`src/rtl/pipelined_reduce_gate.sv`:
```
// pipelined_reduce_gate
//   Multi-lane, mode-selectable bitwise reduction gate (a generalised NOR).
//   Each of CHANNELS lanes reduces a WIDTH-bit slice of in_data to one bit
//   using the function picked by mode. A two-stage valid/ready pipeline
//   (S1 operand register, S2 result register) gives one beat per cycle.
//   The block also counts non-zero result beats and flags reserved modes.
//
// Ports
//   clk        rising-edge clock
//   aresetn    asynchronous active-low reset
//   in_valid   input beat valid
//   in_ready   pipeline can accept a beat this cycle (combinational)
//   in_data    lane operands, lane ch at [ch*WIDTH +: WIDTH]
//   mode       0 NOR, 1 OR, 2 AND, 3 NAND, 4 XOR, 5 XNOR, 6-7 reserved
//   out_valid  result beat valid
//   out_ready  downstream accepts result
//   out_data   per-lane reduction result
//   cnt_clr    synchronous clear of hit_cnt and mode_err
//   hit_cnt    saturating count of handshaken results with out_data != 0
//   mode_err   sticky flag: a reserved mode reached S2
module pipelined_reduce_gate #(
  parameter int unsigned WIDTH    = 2,
  parameter int unsigned CHANNELS = 4,
  parameter int unsigned CNT_W    = 8
) (
  input  logic                      clk,
  input  logic                      aresetn,
  input  logic                      in_valid,
  output logic                      in_ready,
  input  logic [CHANNELS*WIDTH-1:0] in_data,
  input  logic [2:0]                mode,
  output logic                      out_valid,
  input  logic                      out_ready,
  output logic [CHANNELS-1:0]       out_data,
  input  logic                      cnt_clr,
  output logic [CNT_W-1:0]          hit_cnt,
  output logic                      mode_err
);

  localparam int unsigned DATA_W = CHANNELS * WIDTH;
  localparam logic [CNT_W-1:0] CNT_MAX = '1;

  localparam logic [2:0] MODE_NOR  = 3'd0;
  localparam logic [2:0] MODE_OR   = 3'd1;
  localparam logic [2:0] MODE_AND  = 3'd2;
  localparam logic [2:0] MODE_NAND = 3'd3;
  localparam logic [2:0] MODE_XOR  = 3'd4;
  localparam logic [2:0] MODE_XNOR = 3'd5;

  logic              s1_valid;
  logic [DATA_W-1:0] s1_data;
  logic [2:0]        s1_mode;

  logic                s2_free_c;
  logic                xfer_c;
  logic                accept_c;
  logic                consume_c;
  logic                mode_rsvd_c;
  logic [CHANNELS-1:0] reduced_c;
  logic [WIDTH-1:0]    lane_c;

  // Handshake and advance qualifiers
  assign s2_free_c   = !out_valid || out_ready;
  assign xfer_c      = s1_valid && s2_free_c;
  assign in_ready    = aresetn && (!s1_valid || s2_free_c);
  assign accept_c    = in_valid && in_ready;
  assign consume_c   = out_valid && out_ready;
  assign mode_rsvd_c = s1_mode[2] && s1_mode[1];

  // Per-lane reduction of the S1 operands
  always_comb begin
    reduced_c = '0;
    lane_c    = '0;
    for (int unsigned ch = 0; ch < CHANNELS; ch++) begin
      lane_c = s1_data[ch*WIDTH +: WIDTH];
      unique case (s1_mode)
        MODE_NOR:  reduced_c[ch] = ~|lane_c;
        MODE_OR:   reduced_c[ch] =  |lane_c;
        MODE_AND:  reduced_c[ch] =  &lane_c;
        MODE_NAND: reduced_c[ch] = ~&lane_c;
        MODE_XOR:  reduced_c[ch] =  ^lane_c;
        MODE_XNOR: reduced_c[ch] = ~^lane_c;
        default:   reduced_c[ch] = 1'b0;
      endcase
    end
  end

  // Stage 1: operand capture; a same-cycle accept refills a departing slot
  always_ff @(posedge clk or negedge aresetn) begin
    if (!aresetn) begin
      s1_valid <= 1'b0;
      s1_data  <= '0;
      s1_mode  <= '0;
    end else begin
      if (accept_c) begin
        s1_valid <= 1'b1;
        s1_data  <= in_data;
        s1_mode  <= mode;
      end else if (xfer_c) begin
        s1_valid <= 1'b0;
      end
    end
  end

  // Stage 2: result register, held while stalled
  always_ff @(posedge clk or negedge aresetn) begin
    if (!aresetn) begin
      out_valid <= 1'b0;
      out_data  <= '0;
    end else begin
      if (xfer_c) begin
        out_valid <= 1'b1;
        out_data  <= reduced_c;
      end else if (consume_c) begin
        out_valid <= 1'b0;
      end
    end
  end

  // Hit counter and sticky reserved-mode flag; clear has priority
  always_ff @(posedge clk or negedge aresetn) begin
    if (!aresetn) begin
      hit_cnt  <= '0;
      mode_err <= 1'b0;
    end else if (cnt_clr) begin
      hit_cnt  <= '0;
      mode_err <= 1'b0;
    end else begin
      if (consume_c && (|out_data) && (hit_cnt != CNT_MAX)) begin
        hit_cnt <= hit_cnt + CNT_W'(1);
      end
      if (xfer_c && mode_rsvd_c) begin
        mode_err <= 1'b1;
      end
    end
  end

endmodule

```
`config.mk`:
```
export PLATFORM = ihp-sg13g2
export DESIGN_NAME = pipelined_reduce_gate
export DESIGN_NICKNAME = d
export VERILOG_FILES = /design/src/rtl/pipelined_reduce_gate.sv
export SDC_FILE = /design/constraint.sdc
export NUM_CORES = 1
export LEC_CHECK = 0
export BUFFER_PORTS_ARGS = -buffer_cell sg13g2_buf_1
export CORE_MARGIN = 25
export CORE_UTILIZATION = 48
export CTS_CLUSTER_SIZE = 7
export DETAILED_ROUTE_END_ITERATION = 16
export PLACE_DENSITY_LB_ADDON = 0.12
export REMOVE_ABC_BUFFERS = 1
export SETUP_SLACK_MARGIN = 0.4
export SYNTH_ARGS = -nofsm -noshare
export SYNTH_HDL_FRONTEND = slang
export SYNTH_SLANG_ARGS = --single-unit
```
`constraint.sdc`:
```
create_clock -name clk -period 0.89 [get_ports clk]
set_input_delay 0.0445 -clock clk [delete_from_list [all_inputs] [get_ports clk]]
set_output_delay 0.0445 -clock clk [all_outputs]
set_load 0.03 [all_outputs]
```
[Word-level counts from Yosys, hierarchy flattened]
Cells that the tools add are included.
Word-level totals
  bits in registers: 26
  bits of input ports: 16
  output and inout port bits: 15
Operators by class
  $add $sub $neg: 1
  eq/ne operators: 6
  mux-type cells: 12
  reductions and logical operators: 42
Operators by type and width (count)
  $pmux W1 S6: 4
  $mux W8: 2
  $logic_not A1 Y1: 10
  $add A8 B1 Y8 const B: 1
  $logic_and A1 B1 Y1: 8
  $ne A8 B8 Y1 const B: 1
  $reduce_and A2 Y1: 4
  $reduce_bool A2 Y1: 4
  $reduce_or A2 Y1: 4
  $reduce_xnor A2 Y1: 4
  $reduce_xor A2 Y1: 4
  $eq A3 B2 Y1 const B: 2
  $eq A3 B3 Y1 const B: 2
  $mux W1: 6
  $reduce_or A4 Y1: 1
  $eq A3 B1 Y1 const B: 1
  $logic_not A3 Y1: 1
  $logic_or A1 B1 Y1: 2

[Depth between registers and ports, before layout]
  depth in word-level cells: 6
  depth in mapped cells: 5
  depth with buffers taken out: 4

[Worst setup path after synthesis]
OpenSTA, ideal clock, no wires.
  path kind: reg-to-reg
  start point: reg out_valid
  end point: reg s1_mode[1]
  library setup time: 122 ps
  arrival time: 952 ps
  data required time: 768 ps
  path slack: -184 ps
  cell stages (with the launch flop): 6
  path buffers: 1
  period minus slack after synthesis: 1074 ps
  cell sequence: dfrbpq_1 > nand3b_1 > and2_1 > nand2_1 > buf_8 > mux2_1
On the way
  longest elaborated chain between the ends: 5
RTL lines
  from (decl): RTL line 32  | output logic out_valid,
  from (signal assigned): RTL line 108  | out_valid <= 1'b0;
  from (signal assigned): RTL line 112  | out_valid <= 1'b1;
  from (signal assigned): RTL line 115  | out_valid <= 1'b0;
  $logic_not A1 Y1: RTL line 63  | assign s2_free_c = !out_valid || out_ready;
  $logic_or A1 B1 Y1: RTL line 63
  $logic_or A1 B1 Y1: RTL line 65  | assign in_ready = aresetn && (!s1_valid || s2_free_c);
  $logic_and A1 B1 Y1: RTL line 65
  via in_ready: RTL line 29  | output logic in_ready,
  $logic_and A1 B1 Y1: RTL line 66  | assign accept_c = in_valid && in_ready;
  to (signal assigned): RTL line 98  | s1_mode <= mode;
  to (decl): RTL line 52  | logic [2:0] s1_mode;
The timed path passes the listed nets, and every way through them passes these cells.
A chain may end at the register's enable or synchronous reset.

[Worst setup path after layout]
  start point: reg hit_cnt[3]
  end point: reg hit_cnt[5]
On the way
  longest elaborated chain between the ends: 3
  elaborated cells between the ends (all ways): 6
  those cells by class: add/sub: 1; eq/ne: 1; mux: 2; reduce/logical: 2
RTL lines
  from (decl): RTL line 36  | output logic [CNT_W-1:0] hit_cnt,
  from (signal assigned): RTL line 130  | hit_cnt <= hit_cnt + CNT_W'(1);
  $add A8 B1 Y8 / $ne A8 B8 Y1 (equally long branches): RTL line 130, 129
  $mux W8 / $logic_and A1 B1 Y1 (equally long branches): RTL line 129  | if (consume_c && (|out_data) && (hit_cnt != CNT_MAX)) begin
  $mux W8 / $reduce_bool A2 Y1 (equally long branches)
Parallel ways exist; a longest one is shown, timed or not. The select of a mux whose other input is x is not followed.

==> reports/qor.yml <==
clocking:
  numCtsBuffers: 5
  holdBufCountCts: 0
  cts_htree_levels: 2
  clockBufferDepth: 2
  clk_pin_slew_ns: 0.05
  cts_root_buf: "buf_4"
  cts.sinks: 26
  cts_tree: "built"
  clkLatencyLatePin_ns: 0.20
floorplan:
  die_h_um: 122
  rows: 18
  start_util: 0.513
  dieArea_mm2: 0.0149
  core-area_mm2: 0.00487
  pin_count: 31
  taps: 0
  fp.dieW_um: 122
timing:
  finalCritPeriodShare: 1.11
  hold_viol: 0
  maxSlewHeadroom: 0.929
  fin_ws_ns: -0.0959
  slew_viol_final: 0
  rsz0062_at_grt: "yes"
  drv_fanout: 0
  setup_viol: 4
  finClkSkew_ns: 0.00376
  fmaxAchievable_mhz: 1010
  max_slew.worst_pin.slew_ns: 0.178
  fin_crit_ns: 0.986
  tns_ns: -0.311
worst_hold_path:
  hp-class: "primary input to register"
  hold_path_startpoint: "in_data[4]"
setup_path:
  cp-end-kind: "register"
  crit_slowest_cell: "dfrbpq_2"
  r2r_start: "hit_cnt[3]$_DFFE_PN0P_"
  cp_num_buf_inv: 1
  cp_max_fo: 3
  crit_chain: "nand3_1 > nor4_2 > buf_1 > a21oi_1 > nor3_1"
  critPathKind: "register to register"
  slowest_delay_ns: 0.19
  arrival_ns: 1.05
  startpoint_type: "register"
  critPathTopFamily: "simple AND/OR/NAND/NOR gates"
  cp.required_ns: 0.96
  crit_start: "hit_cnt[3]$_DFFE_PN0P_"
power_and_ir_drop:
  internal_power_uw: 2520
  ir_worst_vdd_uv: 6600
  power.leakage_uw: 0.106
  cellPowerDensity_mw_per_mm2: 863
  p_clk_frac: 0.142
  switching_share: 0.229
  p_comb_frac: 0.267
  net-switching-power_uw: 750
  p_seq_frac: 0.590
outcome:
  status: "finished with violations"
  violations: "setup timing"
synth:
  synth_comb_area_leader: "simple AND/OR/NAND/NOR gates"
  ys.flop_type: "dfrbpq_1"
  yosysTopAreaCell: "dfrbpq_1"
  synth-compound-area-share: 0.0966
  synth_area_leaders: "dfrbpq_1 (51%), mux2_1 (8.0%), a21oi_1 (4.7%), xnor2_1 (4.1%), nand2_1 (3.8%)"
  ys_ff_latch: 26
  synth_xor_xnor_area_share: 0.0523
  syn_avg_cell_area_um2: 17.8
  synthDistinctLibCells: 26
  yosysWarnings: 1
  synth_area_mm2: 0.00250
  synth.top_cell.area_share: 0.510
  synth_simple_gate_area_frac: 0.229
  syn_inst: 140
  synthMuxAreaShare: 0.0799
  ys_seq_area_frac: 0.510
flow_run:
  cap_violations: 0
cells_and_area:
  mostFrequentLayoutCells: "buf_1 (40), dfrbpq_2 (21), buf_8 (17), buf_2 (15)"
  fin_nets: 241
  final.fill_count: 197
  layout-drive-gt1-share: 0.347
  finalInstanceArea_mm2: 0.00379
  diodes: 0
  synthToLayoutAreaGrowth_pct: 51.8
  fin_util: 0.779
  layout_commonest_cell: "buf_1"
route:
  firstDrtPassIters: 4
  wl_per_cell_um: 25.1
  first_iter_violations: 108
  ant_nets: 0
  wl_um: 5640
  route.vias.total: 1320
  drc: 0
  routed_via_density: 5.87
grt:
  grt-ovfl-total: 0
  grt_pass1_vias: 1305
  grt_pass1_wl_um: 8380
  grt_usage: 0.0514
  grt_max_degree: 9
  antenna_found_initial: 0
placed_design:
  dp.final_hpwl_um: 3940
  gp_congestion: 0.476
  port_buffers: 30
  placed_area_mm2: 0.00293
==> timing repair <==
action | 4_1_cts | 5_1_grt
gates resized for setup | 76 | 36
pin swaps | 8 | 7
setup buffers | 10 | 8
setup endpoints to repair | 55 | 49
==> routing by layer <==
layer / wire [um] / up-vias / GRT usage
Metal5: 0 / - / 0
Metal4: 88 / 0 / 0
Metal3: 2290 / 24 / 0.0736
Metal2: 3260 / 605 / 0.140
Metal1: - / 691 / -
==> state kept, by name, summed over array words and instances, names as in the netlist <==
signal     cells
hit_cnt        8
s1_valid       1
mode_err       1
out_valid      1
out_data       4
s1_data        8
s1_mode        3
==> area by class of cell <==
| class | instances | area (um^2) | share of cell area |
|---|---|---|---|
| sequential | 26 | 1310 | 0.346 |
| multi-input combinational | 104 | 1180 | 0.312 |
| timing repair buffer | 81 | 1170 | 0.310 |
| clock buffer | 5 | 72.6 | 0.0191 |
| inverter | 7 | 38.1 | 0.0101 |
| clock inverter | 2 | 10.9 | 0.00287 |
==> synthesized netlist by cell type, types with 3 or more instances <==
| master | count |
|---|---|
| nor2_1 | 5 |
| dfrbpq_1 | 26 |
| inv_1 | 7 |
| and2_1 | 4 |
| o21ai_1 | 4 |
| nand2_1 | 13 |
| or2_1 | 4 |
| a22oi_1 | 4 |
| nand3_1 | 7 |
| xnor2_1 | 7 |
| mux2_1 | 11 |
| nand4_1 | 4 |
| nor3_1 | 8 |
| a21oi_1 | 13 |
| nor2b_1 | 4 |
| a221oi_1 | 3 |
==> cells by family after synthesis <==
family | Yosys count
and+or+nand+nor | 60
DFF | 26
AOI/OAI and AO/OA | 24
muxes | 11
buffers and inverters | 10
xor gates and xnor gates | 9
==> final timing paths <==
check                                          to  slack, ns  cells past startpoint
max                        hit_cnt[5]$_DFFE_PN0P_       -0.1                      5
min                        s1_data[4]$_DFFE_PN0P_       0.03                      2
max reg2reg                hit_cnt[5]$_DFFE_PN0P_       -0.1                      5
min reg2reg                  mode_err$_DFFE_PN0P_       0.32                      2
max in group asynchronous    mode_err$_DFFE_PN0P_       0.46                      3
min in group asynchronous  s1_data[0]$_DFFE_PN0P_       0.24                      2
==> through the flow <==
stage	cells	worst slack (ns)	power (uW)	hold WS, ns
2_1_floorplan	137	-0.266	2260	0.0972
3_3_place_gp	200	-0.00764	2480	0.235
3_5_place_dp	200	-0.0361	2500	0.235
4_1_cts	217	-0.0210	3160	0.0240
5_1_grt	225	-0.178	3420	0.0196
6_report	225	-0.0959	3270	0.0326
==> power by group through the flow <==
stage,Sequential (uW),Clock (uW),Combinational [uW]
3_3_place_gp,1900,0,576
3_5_place_dp,1910,0,593
2_1_floorplan,1980,0,281
4_1_cts,1910,478,770
6_report,1930,465,875
5_1_grt,1950,523,947
==> worst reg2reg max path, delay by kind of cell, from the launching register on <==
kind                   cells  stage delay, ns
and+or+nand+nor            3            0.43
DFF                        1            0.19
buffers and inverters      1            0.15
AOI/OAI and AO/OA          1            0.09
Power figures use the tool's default switching activity.
